### src/rtl/gecko_reg_scoreboard.sv
// gecko_reg_scoreboard: per-register in-flight write counters with drain FSM.
// Optional: define GECKO_SCOREBOARD_WB_BYPASS_EN for writeback-bypassed lookups.
package gecko_reg_pkg;
    typedef enum logic [1:0] {
        GECKO_REG_STATUS_VALID   = 2'd0,
        GECKO_REG_STATUS_PENDING = 2'd1,
        GECKO_REG_STATUS_FULL    = 2'd2
    } gecko_reg_status_t;
endpackage

module gecko_reg_scoreboard
    import gecko_reg_pkg::*;
#(
    parameter int NUM_REGS      = 32,
    parameter int COUNTER_WIDTH = 2,
    parameter int WB_PORTS      = 2,
    parameter int AW            = $clog2(NUM_REGS),
    parameter int TW = $clog2(NUM_REGS * ((1 << COUNTER_WIDTH) - 1) + 1)
) (
    input  logic                         clk,
    input  logic                         rst,
    input  logic                         issue_valid,
    input  logic [AW-1:0]                issue_rd,
    output logic                         issue_ready,
    input  logic [WB_PORTS-1:0]          wb_valid,
    input  logic [WB_PORTS-1:0][AW-1:0]  wb_addr,
    input  logic [AW-1:0]                rd_addr,
    input  logic [AW-1:0]                rs1_addr,
    input  logic [AW-1:0]                rs2_addr,
    output gecko_reg_status_t            rd_status,
    output gecko_reg_status_t            rs1_status,
    output gecko_reg_status_t            rs2_status,
    input  logic                         flush_req,
    output logic                         flush_done,
    output logic [TW-1:0]                outstanding,
    output logic                         underflow_error
);

    localparam int EW = COUNTER_WIDTH + 3;
    localparam logic [COUNTER_WIDTH-1:0] CMAX = '1;

    localparam logic [1:0] IDLE  = 2'd0;
    localparam logic [1:0] DRAIN = 2'd1;
    localparam logic [1:0] DONE  = 2'd2;

    logic [COUNTER_WIDTH-1:0] count_q [NUM_REGS];
    logic [COUNTER_WIDTH-1:0] count_d [NUM_REGS];
    logic [1:0]               state_q;
    logic [1:0]               state_d;
    logic [TW-1:0]            outstanding_q;
    logic [TW-1:0]            outstanding_d;
    logic                     underflow_q;
    logic                     underflow_d;
    logic                     issue_acc;
    logic                     issue_inc;
    logic                     hit_inc;
    logic [EW-1:0]            avail;
    logic [EW-1:0]            nwb;
    logic [EW-1:0]            applied;

    // Number of valid writeback channels targeting register r this cycle.
    function automatic logic [EW-1:0] hits(
        input logic [WB_PORTS-1:0]         v,
        input logic [WB_PORTS-1:0][AW-1:0] a,
        input logic [AW-1:0]               r
    );
        logic [EW-1:0] n;
        n = '0;
        for (int p = 0; p < WB_PORTS; p++) begin
            if (v[p] && a[p] == r) n = n + EW'(1);
        end
        return n;
    endfunction

    function automatic gecko_reg_status_t to_status(
        input logic [COUNTER_WIDTH-1:0] c
    );
        if (c == '0)        return GECKO_REG_STATUS_VALID;
        else if (c == CMAX) return GECKO_REG_STATUS_FULL;
        else                return GECKO_REG_STATUS_PENDING;
    endfunction

`ifdef GECKO_SCOREBOARD_WB_BYPASS_EN
    // Count after this cycle's writebacks, clamped at zero.
    function automatic logic [COUNTER_WIDTH-1:0] eff_count(
        input logic [COUNTER_WIDTH-1:0] c,
        input logic [EW-1:0]            n
    );
        if (n >= EW'(c)) return '0;
        else             return COUNTER_WIDTH'(EW'(c) - n);
    endfunction

    assign rd_status  = to_status(eff_count(count_q[rd_addr],
                                  hits(wb_valid, wb_addr, rd_addr)));
    assign rs1_status = to_status(eff_count(count_q[rs1_addr],
                                  hits(wb_valid, wb_addr, rs1_addr)));
    assign rs2_status = to_status(eff_count(count_q[rs2_addr],
                                  hits(wb_valid, wb_addr, rs2_addr)));
`else
    assign rd_status  = to_status(count_q[rd_addr]);
    assign rs1_status = to_status(count_q[rs1_addr]);
    assign rs2_status = to_status(count_q[rs2_addr]);
`endif

    assign issue_ready = (state_q == IDLE) &&
                         (issue_rd == '0 || count_q[issue_rd] != CMAX);
    assign issue_acc   = issue_valid && issue_ready;
    assign issue_inc   = issue_acc && (issue_rd != '0);

    assign flush_done      = (state_q == DONE);
    assign outstanding     = outstanding_q;
    assign underflow_error = underflow_q;

    // Per-register counter update; writebacks beyond the available count clamp.
    always_comb begin
        count_d[0]  = '0;
        underflow_d = underflow_q;
        applied     = '0;
        hit_inc     = 1'b0;
        avail       = '0;
        nwb         = '0;
        for (int r = 1; r < NUM_REGS; r++) begin
            hit_inc = issue_acc && (issue_rd == AW'(r));
            avail   = EW'(count_q[r]) + EW'(hit_inc);
            nwb     = hits(wb_valid, wb_addr, AW'(r));
            if (nwb > avail) begin
                count_d[r]  = '0;
                applied     = applied + avail;
                underflow_d = 1'b1;
            end else begin
                count_d[r]  = COUNTER_WIDTH'(avail - nwb);
                applied     = applied + nwb;
            end
        end
        outstanding_d = outstanding_q + TW'(issue_inc) - TW'(applied);
    end

    // Drain FSM: block issues until every in-flight write has returned.
    always_comb begin
        state_d = state_q;
        case (state_q)
            IDLE:    if (flush_req) state_d = DRAIN;
            DRAIN:   if (outstanding_q == '0) state_d = DONE;
            DONE:    state_d = IDLE;
            default: state_d = IDLE;
        endcase
    end

    // State registers with synchronous active-low reset.
    always_ff @(posedge clk) begin
        if (!rst) begin
            for (int r = 0; r < NUM_REGS; r++) count_q[r] <= '0;
            state_q       <= IDLE;
            outstanding_q <= '0;
            underflow_q   <= 1'b0;
        end else begin
            for (int r = 0; r < NUM_REGS; r++) count_q[r] <= count_d[r];
            state_q       <= state_d;
            outstanding_q <= outstanding_d;
            underflow_q   <= underflow_d;
        end
    end

endmodule

### config.mk
export PLATFORM = ihp-sg13g2
export DESIGN_NAME = gecko_reg_scoreboard
export DESIGN_NICKNAME = d
export VERILOG_FILES = /design/src/rtl/gecko_reg_scoreboard.sv
export SDC_FILE = /design/constraint.sdc
export NUM_CORES = 1
export LEC_CHECK = 0
export BUFFER_PORTS_ARGS = -buffer_cell sg13g2_buf_2
export CAP_MARGIN = 25
export CORE_UTILIZATION = 40
export CTS_BUF_LIST = sg13g2_buf_8
export CTS_CLUSTER_DIAMETER = 200
export CTS_CLUSTER_SIZE = 6
export DETAILED_ROUTE_END_ITERATION = 7
export PLACE_DENSITY_LB_ADDON = 0.25
export SETUP_SLACK_MARGIN = 0.1
export SLEW_MARGIN = 20
export SYNTH_ARGS = -nofsm -noshare
export SYNTH_HDL_FRONTEND = slang
export SYNTH_SLANG_ARGS = --single-unit
### constraint.sdc
create_clock -name clk -period 4.7 [get_ports clk]
set_clock_uncertainty 0.1 [all_clocks]
set_input_delay 0.47 -clock clk [delete_from_list [all_inputs] [get_ports clk]]
set_output_delay 0.47 -clock clk [all_outputs]
set_load 0.01 [all_outputs]
After elaboration in Yosys (flattened, before gate mapping)
Memory sizes are Yosys's and may differ from the RTL's.
Index checks and enable logic that the tools add are counted.
Word-level totals
  flip-flop bits (word level): 10
  bits in latches: 0
  bits in writable memories: 64
  memory bits (read-only): 0
  input bits: 36
  output and inout port bits: 16
  logic and storage cells: 627
  memories kept: 1
Memories
  count_q: depth 32, width 2, read ports 35, clocked after Yosys merged registers in 0, wr ports 32, RTL line 46  | logic [COUNTER_WIDTH-1:0] count_q [NUM_REGS];
Operators by class
  $add $sub $neg: 155
  multipliers: 0
  divide/modulo/power cells: 0
  magnitude comparators: 31
  equal/unequal tests: 101
  shift operators: 0
  multiplexer cells: 198
  bitwise logic cells: 32
  reductions and logical operators: 106
Operators by type and width (number)
  5-bit two-way mux: 62
  5-bit equality test (second input constant): 48
  5-bit by 1-bit adder with 5-bit output (second input constant): 31
  5-bit by 3-bit greater-than comparator with 1-bit output: 31
  5-bit by 3-bit adder with 5-bit output: 30
  5-bit adder: 30
  2-bit two-way mux: 71
  5-bit by 4-bit equality test with 1-bit output (second input constant): 24
  1-bit logical AND: 96
  2-bit by 1-bit adder with 3-bit output: 31
  1-bit two-way mux: 64
  2-bit subtractor: 31
  5-bit by 3-bit equality test with 1-bit output (second input constant): 12
  1-bit OR: 32
  31-bit nonzero test: 1
  5-bit by 2-bit equality test with 1-bit output (second input constant): 6
  5-bit by 1-bit equality test with 1-bit output (second input constant): 3
  2-bit equality test (second input constant): 4
  2-bit logical NOT: 4
  7-bit by 1-bit adder with 7-bit output: 1
  7-bit logical NOT: 1
  7-bit by 5-bit subtractor with 7-bit output: 1
  2-bit != test (second input constant): 3
  5-bit logical NOT: 1
  other kinds (5): 5

Logic depth before layout (Yosys ltp)
Gate-level depths: netlist of the first run.
An unclocked memory read counts as a cell.
  word-level depth: 70
  depth in mapped cells: 29
  gate-level depth less buffers: 18

Least setup slack after synthesis of the first run
No wires, ideal clock.
  kind: input-to-reg
  from: input issue_rd[1]
  to: register outstanding_q[5], in the netlist outstanding[5]
  library setup time: 0.124 ns
  arrival time: 3.518 ns
  data required time: 4.476 ns
  setup slack: 0.959 ns
  stages on the path: 22
  path buffers: 4
  cells stage by stage: buf_8 mux2_1 mux4_1 a221oi_1 a21o_1 buf_8 nand4_1 a221oi_1 xor2_1 xor2_1 xnor2_1 xnor2_1 xnor2_1 mux2_1 and4_1 nor4_1 buf_2 buf_8 mux2_1 a21oi_1 xor2_1 nor2_1
On the way
  longest elaborated chain between the ends: 70
  elaborated cells on any way between the ends: 225
  those cells by class: add/sub (93); order compare (31); eq/ne (32); mux (31); reduce/logical (37); memory (1)
RTL lines
  start: declaration: RTL line 23  | input logic [AW-1:0] issue_rd,
  memory read 32 x 2 bit
  2-bit != test: RTL line 106  | (issue_rd == '0 || count_q[issue_rd] != CMAX);
  1-bit logical OR: RTL line 106
  1-bit logical AND: RTL line 105  | assign issue_ready = (state_q == IDLE) &&
  1-bit logical AND: RTL line 107  | assign issue_acc = issue_valid && issue_ready;
  1-bit logical AND: RTL line 123  | hit_inc = issue_acc && (issue_rd == AW'(r));
  2-bit by 1-bit adder with 3-bit output: RTL line 124  | avail = EW'(count_q[r]) + EW'(hit_inc);
  5-bit by 3-bit greater-than comparator with 1-bit output: RTL line 126  | if (nwb > avail) begin
  [54 not listed]
  5-bit two-way mux: RTL line 126
  5-bit adder or 5-bit by 3-bit adder with 5-bit output (tied branches): RTL line 132, 128
  5-bit two-way mux: RTL line 126
  5-bit adder or 5-bit by 3-bit adder with 5-bit output (tied branches): RTL line 132, 128
  5-bit two-way mux: RTL line 126
  5-bit adder or 5-bit by 3-bit adder with 5-bit output (tied branches): RTL line 132, 128
  5-bit two-way mux: RTL line 126
  7-bit by 5-bit subtractor with 7-bit output (*): RTL line 135  | outstanding_d = outstanding_q + TW'(issue_inc) - TW'(applied);
  end signal: assignment: RTL line 159  | outstanding_q <= outstanding_d;
  end: declaration: RTL line 50  | logic [TW-1:0] outstanding_q;
Mark *: on every way between the ends. The rest lies on a longest branch, timed or not.
A chain may end at the register's enable or synchronous reset.

Final worst setup path of the first run
  from: input issue_rd[1]
  to: register outstanding_q[6], in the netlist outstanding[6]
The elaborated chain is that of the path after synthesis.

==> impl_metrics.py, run 1 <==
metrics = {
    "critical_path": {
        "cp-end-kind": "flip-flop",
        "worstPathMaxFanout": 8,
        "worstSetupStartpointType": "input port",
        "path_buf_inv": 7,
        "cp.required_ps": 4710,
        "crit_arrival_ps": 4410,
        "cp_common_cell": "buf_1",
        "worst_path_max_delay_cell": "nor3_1",
        "critical_path.max_stage_delay_ps": 290,
        "critPathKind": "in -> reg",
        "crit_family": "simple AND/OR/NAND/NOR gates",
    },
    "floorplanning": {
        "io_pins": 52,
        "fp.dieW_um": 262,
        "fp.dieArea_um2": 68600,
        "tap_cells": 0,
        "start_util_pct": 40.7,
        "core_um2": 50500,
        "row_count": 59,
        "die_h_um": 262,
    },
    "sta": {
        "setup_viol": 0,
        "hold_viol": 0,
        "fin_crit_sh_pct": 93.5,
        "worst_pin_slew_ps": 896,
        "slew_viol_final": 0,
        "fin_crit_ps": 4390,
        "fin_ws_ps": 306,
        "grt_setup_unrepaired": "no",
        "hold_ws_ps": 237,
        "drv_fanout": 1,
        "slew_headroom_pct": 64.3,
        "fmax_mhz": 228,
        "fin_setup_tns_ps": 0,
    },
    "detailed_routing": {
        "vias_per_cell": 7.38,
        "firstDrtPassIters": 5,
        "dr.first_iter.drc_count": 1286,
        "drc": 0,
        "drt-wirelength-per-cell_um": 37.2,
        "vias": 12900,
        "wirelength_mm": 65.0,
        "ant_nets": 0,
    },
    "clock_tree": {
        "postCtsSetupBuffers": 0,
        "cts_root_buf": "buf_8",
        "tritoncts": "done",
        "cts.sinks": 72,
        "cts_inserted_buffers": 17,
        "path_clk_slew_ps": 30,
        "cts_buffer_depth": 2,
        "clock_latency_ps": 230,
        "cts_hold_buf": 0,
        "htree_levels": 4,
        "cts_resized": 0,
    },
    "pwr": {
        "leakagePower_nw": 1880,
        "switching_share_pct": 25.7,
        "p_per_area_nw_per_um2": 80.8,
        "cell_internal_pwr_mw": 1.27,
        "seqPwrFrac_pct": 50.9,
        "comb_power_share_pct": 20.4,
        "p_switching_uw": 439,
        "irDropWorstVdd_mv": 2.16,
        "clockPowerShare_pct": 28.6,
    },
    "place": {
        "pre_cts_ws_ps": 192,
        "dp_hpwl_mm": 54.3,
        "io_buffer_count": 51,
        "placed_area_um2": 20700,
        "gp_congestion": 0.623,
    },
    "synthesis": {
        "yosys.cell_types.count": 35,
        "syn_inst": 1683,
        "synth_area_um2": 20600,
        "yosysSeqAreaShare_pct": 17.1,
        "ys.flop_type": "dfrbpq_1",
        "yosysWarningCount": 1,
        "synth-seq-cells": 72,
        "syn_avg_cell_area_um2": 12.2,
    },
    "finish": {
        "layout_common_cells": "191 x nor2_1, 163 x buf_1, 126 x o21ai_1",
        "layout_commonest_cell": "nor2_1",
        "final_area_um2": 21200,
        "syn_to_final_growth_pct": 2.93,
        "drive_above_1_share_pct": 4.52,
        "num-nets-final": 1776,
        "fin_util_pct": 41.9,
        "antennaDiodeCount": 0,
    },
    "hold_path": {
        "hp-class": "reg -> reg",
    },
    "run_status": {
        "violations": "fanout limit",
        "status": "finished, violations left",
    },
    "grt": {
        "grt_max_degree": 17,
        "grt_remaining_overflow": 0,
        "grt_pass1_vias": 11900,
        "grt_pass1_wl_mm": 93.3,
        "antenna_found_initial": 0,
        "grt.total_usage_pct": 12.3,
    },
    "flow_run": {
        "cap_violations": 0,
    },
}
worst register-to-register path: stages, from the launching register on:
cell,delay [ps]
dfrbpq_1,340
and2_1,150
mux4_1,180
a221oi_1,100
a21oi_1,210
buf_1,250
buf_1,210
o21ai_1,100
a21oi_1,220
xnor2_1,160
xnor2_1,160
nand3_1,330
a21oi_1,210
or2_1,180
nand4_1,140
and4_1,130
nor4_1,120
buf_2,150
buf_1,140
nor3_1,70
a221oi_1,120
or3_1,130
a21oi_1,50
metrics by stage:
step                      power [mW]  instances
after floorplan                 1.13       1754
after global placement          1.22       1721
after detailed placement        1.22       1721
after CTS                       1.71       1746
after global routing            1.77       1746
final                           1.71       1746
kinds of logic after synthesis:
| family | count (synthesis) | share of synthesized area, % |
|---|---|---|
| AO/OA/AOI/OAI | 335 | 16.5 |
| flip-flops | 72 | 17.1 |
| other | 1 | 0.0353 |
| AND/OR/NAND/NOR | 741 | 32.1 |
| multiplexers | 92 | 13.4 |
| XOR/XNOR | 131 | 9.24 |
| buffers and inverters | 311 | 11.5 |
sequential cells by signal (all words and copies together), names as in the netlist:
name / flops
outstanding: 7
count_q: 62
state_q: 2
underflow_error: 1
Yosys cell counts (28+ instances only):
master	number	area, µm²
a21oi_1	108	980
nor2b_1	39	354
nand3_1	70	635
a22oi_1	34	369
a221oi_1	35	508
o21ai_1	126	1140
nand4_1	28	305
a21o_1	32	406
dfrbpq_1	72	3530
nor3_1	64	581
inv_1	59	321
mux2_1	37	671
nor2_1	191	1390
mux4_1	55	2100
nor4_1	43	468
buf_2	30	272
and2_1	56	508
nand2b_1	40	363
nand2_1	119	864
xnor2_1	92	1340
buf_1	208	1510
xor2_1	39	566
path summary, 6_finish.rpt:
check / end / start / cells past startpoint / slack, ps
worst max register to register: outstanding[6] / count_q[2][0] / 22 / 600
worst min register to register: state_q[0] / state_q[1] / 1 / 240
worst min-delay path: state_q[0] / state_q[1] / 1 / 240
worst max-delay path: outstanding[6] / issue_rd[1] / 25 / 310
power groups by stage:
stage	clock (mW)	sequential [mW]	combinational [mW]
final	0.490	0.871	0.350
after global routing	0.523	0.872	0.373
after CTS	0.495	0.870	0.342
after detailed placement	0	0.879	0.341
after global placement	0	0.879	0.339
after floorplan	0	0.867	0.267
metal layers:
metal | vias to the layer above | track usage [%] | wire length [µm]
Metal4 | 95 | 1.36 | 6760
Metal3 | 841 | 19.7 | 28900
Metal1 | 5964 | - | -
Metal5 | - | 0.357 | 1090
Metal2 | 5984 | 28.5 | 28300
area by class of cell:
cell class	count	area (µm²)
fillers	3325	29300
multi-input cells	1299	14700
flip-flops and latches	72	3530
repair buffers	219	1690
tie cells	72	523
clock buffers	17	401
inverters	59	321
clock inverters	8	43.5
Power figures use the tool's default switching activity.
==> run 2, diff against run 1 <==
- GPL_TIMING_DRIVEN: not set -> 0
- SKIP_LAST_GASP: not set -> 1
- clock period: 4.7 -> 4.2 ns (I/O delays scaled with it)
==> run 2 against run 1 <==
  * The flow still finishes with violations (fanout limit)
  * Sequential cell count unchanged
  * Non-clock buffer count is 230 higher
  * Sequential share of layout area down 1.9 points
  * Worst setup slack worse by 110 ps
  * Global-route usage rose by 1.7 points
  * Count of clock-buffer cells in the layout is the same
  * Critical path depth increased by 5
  * Cell count up 13%
  * Via count grew 10%
  * Wire length increased by 14%
==> impl_metrics.py, run 2 (same netlist as run 1, synthesis figures left out) <==
metrics = {
    "run_status": {
        "status": "finished, violations left",
        "violations": "fanout limit",
    },
    "grt": {
        "grt_pass1_vias": 13200,
        "antenna_found_initial": 0,
        "grt_max_degree": 17,
        "grt.total_usage_pct": 13.9,
        "grt_remaining_overflow": 0,
        "grt_pass1_wl_mm": 105,
    },
    "finish": {
        "regArea_um2": 3530,
        "final_area_um2": 23900,
        "antennaDiodeCount": 0,
        "top_register": "count_q",
        "layout_commonest_cell": "buf_1",
        "layout_common_cells": "275 x buf_1, 184 x nor2_1, 126 x o21ai_1",
        "num-nets-final": 2006,
        "fill_cells": 3214,
        "fin_util_pct": 47.2,
        "multi_input_area_um2": 14900,
        "syn_to_final_growth_pct": 16.0,
        "largest_reg_flops": 62,
        "drive_above_1_share_pct": 12.1,
    },
    "pwr": {
        "report.power.total_mw": 1.99,
        "irDropWorstVdd_mv": 3.86,
        "leakagePower_nw": 1750,
        "p_per_area_nw_per_um2": 83.4,
    },
    "sta": {
        "drv_fanout": 1,
        "slew_headroom_pct": 68.8,
        "fin_setup_tns_ps": 0,
        "grt_setup_unrepaired": "no",
        "worst_pin_slew_ps": 782,
        "hold_viol": 0,
        "setup_viol": 0,
        "fmax_mhz": 250,
        "slew_viol_final": 0,
        "fin_crit_sh_pct": 95.2,
        "fin_crit_ps": 4000,
    },
    "floorplanning": {
        "row_count": 59,
        "core_um2": 50500,
        "tap_cells": 0,
        "io_pins": 52,
        "fp.dieW_um": 262,
        "die_h_um": 262,
        "fp.dieArea_um2": 68600,
        "start_util_pct": 40.7,
    },
    "critical_path": {
        "crit_arrival_ps": 4010,
        "cp_common_cell": "buf_8",
        "cp-end-kind": "flip-flop",
        "worst_path_max_delay_cell": "a221oi_1",
        "r2r_cells": 28,
        "cp.required_ps": 4210,
        "worstPathMaxFanout": 8,
        "critical_path.max_stage_delay_ps": 240,
        "worstSetupStartpointType": "input port",
        "critPathKind": "in -> reg",
    },
    "detailed_routing": {
        "vias_per_cell": 7.20,
        "wirelength_mm": 74.2,
        "ant_nets": 0,
        "drc": 0,
        "dr.first_iter.drc_count": 1563,
        "firstDrtPassIters": 5,
        "drt-wirelength-per-cell_um": 37.6,
        "vias": 14200,
    },
    "place": {
        "gp_congestion": 0.589,
        "placed_area_um2": 22100,
        "io_buffer_count": 23,
        "dp_hpwl_mm": 60.5,
    },
    "hold_path": {
        "hp-class": "reg -> reg",
        "whs_path_depth": 2,
    },
    "clock_tree": {
        "cts_hold_buf": 0,
        "cts_buffer_depth": 2,
        "cts.sinks": 72,
        "clock_latency_ps": 250,
        "tritoncts": "done",
        "cts_inserted_buffers": 17,
        "htree_levels": 4,
        "cts_root_buf": "buf_8",
        "path_clk_slew_ps": 30,
    },
    "flow_run": {
        "cap_violations": 0,
    },
}
-- run 2: power by group --
group          switching [mW]  total, mW  internal [mW]
Clock                   0.257      0.559          0.301
Combinational           0.269      0.471          0.202
Sequential            0.00713      0.962          0.955
Total                   0.532       1.99           1.46
-- run 2: worst max-delay path: cells and delay by family --
kind,cells,cell delay (ps)
buffers and inverters,12,1150
AOI/OAI and AO/OA,8,1040
and+or+nand+nor,7,890
muxes,2,390
xor gates and xnor gates,1,110
-- run 2: final timing paths --
check / from / end / slack [ps]
setup / recovery: issue_rd[1] / outstanding[5] / 200
hold / removal: outstanding[6] / outstanding[6] / 240
setup reg to reg: count_q[1][0] / outstanding[4] / 260
hold reg to reg: outstanding[6] / outstanding[6] / 240
-- run 2: routing by layer --
metal	up-vias	global-route usage (%)	routed length, µm
Metal1	6426	-	-
Metal2	6587	31.1	30100
Metal3	1113	21.7	31500
Metal4	92	3.84	11300
Metal5	-	0.367	1360
-- run 2: cell type report --
| class | count | area share, % |
|---|---|---|
| Tie cell | 72 | 2.19 |
| Clock inverter | 8 | 0.182 |
| Timing Repair Buffer | 197 | 8.11 |
| Clock buffer | 17 | 1.68 |
| Inverter | 59 | 1.36 |
| Multi-Input combinational cell | 1299 | 62.5 |
| Sequential cell | 72 | 14.8 |
| Buffer | 252 | 9.24 |
-- run 2: through the flow --
step                      setup slack (ps)  hold slack, ps  instances
after floorplan                        509             161       1754
after global placement                -261             220       1777
after detailed placement              -870             233       1890
after CTS                              104             242       1937
after global routing                  20.5             261       1976
final                                  200             238       1976
-- run 2: repair_timing --
item / 4_1_cts / 5_1_grt
cloned: 0 / 0
pin swaps: 19 / 55
setup buffers: 22 / 39
resized for setup: 75 / 126
endpoints found under the setup margin: 7 / 6
==> run 3, diff against run 2 <==
- CORE_UTILIZATION: 40 -> 37
==> run 3 against run 2 <==
  * The run still ends with fanout limit unresolved
  * Non-clock buffer count up 37
  * Cell count up 1.9%
  * Sequential share of layout area down 0.58 points
  * Via count up 1.3%
  * Cell area up 4.1%
  * Combinational power up 4.5%
  * First-iteration DRC count up 8.7%
  * Die area up 7.0%
==> impl_metrics.py, run 3 (same netlist as run 1, synthesis figures left out) <==
metrics = {
    "sta": {
        "fin_ws_ps": 179,
        "worst_pin_slew_ps": 626,
        "fin_crit_ps": 4020,
        "grt_setup_unrepaired": "yes",
        "fin_crit_sh_pct": 95.7,
        "hold_viol": 0,
        "hold_ws_ps": 258,
        "setup_viol": 0,
        "slew_headroom_pct": 75.0,
        "fmax_mhz": 249,
        "fin_setup_tns_ps": 0,
        "slew_viol_final": 0,
        "drv_fanout": 1,
    },
    "pwr": {
        "cell_internal_pwr_mw": 1.47,
        "report.power.total_mw": 2.00,
        "leakagePower_nw": 2000,
        "comb_power_share_pct": 24.6,
        "p_per_area_nw_per_um2": 80.4,
        "seqPwrFrac_pct": 48.1,
        "switching_share_pct": 26.2,
        "irDropWorstVdd_mv": 2.00,
        "clockPowerShare_pct": 27.2,
        "p_switching_uw": 523,
    },
    "floorplanning": {
        "die_h_um": 271,
        "io_pins": 52,
        "tap_cells": 0,
        "fp.dieArea_um2": 73400,
        "fp.dieW_um": 271,
        "row_count": 62,
        "core_um2": 55100,
        "start_util_pct": 37.3,
    },
    "finish": {
        "antennaDiodeCount": 0,
        "drive_above_1_share_pct": 14.7,
        "syn_to_final_growth_pct": 20.8,
        "top_register": "count_q",
        "largest_reg_flops": 62,
        "final_area_um2": 24900,
        "layout_common_cells": "269 x buf_1, 180 x nor2_1, 132 x buf_2",
        "num-nets-final": 2043,
        "layout_commonest_cell": "buf_1",
    },
    "place": {
        "gp_congestion": 0.613,
        "pre_cts_ws_ps": -1150,
        "dp_hpwl_mm": 61.8,
        "placed_area_um2": 22100,
        "io_buffer_count": 23,
    },
    "clock_tree": {
        "cts_hold_buf": 0,
        "cts.sinks": 72,
        "htree_levels": 4,
        "cts_inserted_buffers": 17,
        "cts_buffer_depth": 2,
        "cts_root_buf": "buf_8",
        "tritoncts": "done",
        "clock_latency_ps": 240,
        "path_clk_slew_ps": 30,
    },
    "critical_path": {
        "crit_arrival_ps": 4020,
        "path_buf_inv": 6,
        "critPathKind": "in -> reg",
        "cp_cell_sequence": "buf_16 -> buf_2 -> mux2_1 -> mux4_1 -> a221oi_1 -> a21o_1 -> buf_8 -> nand4_1 -> a221oi_1 -> buf_2 -> xor2_1 -> xor2_1 -> xnor2_1 -> xnor2_1 -> xnor2_1 -> a21o_1 -> nand3_1 -> nor4_2 -> buf_2 -> buf_8 -> a21oi_2 -> a221oi_1 -> xor2_1 -> nor2_1",
        "cp.required_ps": 4200,
        "cp-end-kind": "flip-flop",
        "worstSetupStartpointType": "input port",
        "worst_path_max_delay_cell": "xor2_1",
        "critical_path.max_stage_delay_ps": 270,
        "crit_family": "XOR/XNOR gates",
        "worstPathMaxFanout": 5,
    },
    "detailed_routing": {
        "wl_metal2_mm": 30.6,
        "ant_nets": 0,
        "dr.first_iter.drc_count": 1699,
        "firstDrtPassIters": 5,
        "wirelength_mm": 75.8,
        "vias_per_cell": 7.15,
        "metal3WireLength_mm": 33.3,
        "routed-wl-metal4_mm": 9.86,
        "vias": 14400,
        "drt-wirelength-per-cell_um": 37.7,
        "drc": 0,
    },
    "grt": {
        "grt_pass1_wl_mm": 105,
        "grt_max_degree": 17,
        "grt_pass1_vias": 13100,
        "grt.total_usage_pct": 13.2,
        "grtUsagemetal4_pct": 2.52,
        "gr-max-usage-layer": "Metal2",
        "use_metal2_pct": 28.9,
        "antenna_found_initial": 0,
        "metal3_usage_pct": 21.5,
        "grt_remaining_overflow": 0,
    },
    "run_status": {
        "status": "finished, violations left",
        "violations": "fanout limit",
    },
    "flow_run": {
        "cap_violations": 0,
    },
    "hold_path": {
        "hp-class": "reg -> reg",
    },
}
## run 3: cell types whose count changed in the layout (fill, tap and decap cells not counted), moves of 5 or more
cell	delta
buf_16	+12
buf_1	-6
buf_4	+11
buf_8	+5
buf_2	+15
## run 3: routing by layer
metal,up-vias,part of all wire [%]
Metal5,-,2.7
Metal4,125,13
Metal3,1077,44
Metal2,6693,40
Metal1,6503,-
## run 3: worst paths after layout
check,from,endpoint,slack [ps],cells past startpoint
hold reg to reg,count_q[31][1],count_q[31][1],260,3
setup / recovery,issue_rd[1],outstanding[4],180,24
setup reg to reg,count_q[4][0],outstanding[4],200,24
hold / removal,count_q[31][1],count_q[31][1],260,3
## run 3: per-stage QoR
step                instances  util [%]
floorplan                1754         -
finish                   2013      45.1
CTS                      1952      42.4
global route             2013      45.1
detailed placement       1890      40.1
global placement         1777      38.7
## run 3: cell type report
type	instances	area (µm²)
clock inverters	8	43.5
clock buffers	17	401
multi-input cells	1299	15000
tie cells	72	523
flip-flops and latches	72	3530
plain buffers	252	2470
fillers	3493	30300
repair buffers	234	2580
inverters	59	325
## run 3: timing repair
item / in CTS / in global routing
gates resized for setup: 134 / 173
endpoints found under the setup margin: 7 / 6
pin swaps: 39 / 89
setup buffers: 37 / 61
## run 3: worst register-to-register path, stage delays in order (launching register included)
cell and delay [ps]:
dfrbpq_1 170, buf_1 140, buf_4 190, mux4_1 180, a221oi_1 90, buf_1 110, a21oi_2 140, buf_8 120
buf_4 130, o21ai_1 80, a21o_2 210, xor2_1 140, xor2_1 270, xnor2_1 220, xnor2_1 160, xnor2_1 260
a21o_1 170, nand3_1 90, nor4_2 190, buf_2 150, buf_8 80, a21oi_2 60, a221oi_1 210, xor2_1 150
nor2_1 50
## run 3: power by group through the flow
stage | logic, mW | clock network, mW | registers [mW]
finish | 0.492 | 0.544 | 0.962
floorplan | 0.299 | 0 | 0.971
CTS | 0.449 | 0.547 | 0.962
global route | 0.519 | 0.582 | 0.963
detailed placement | 0.435 | 0 | 0.972
global placement | 0.406 | 0 | 0.971
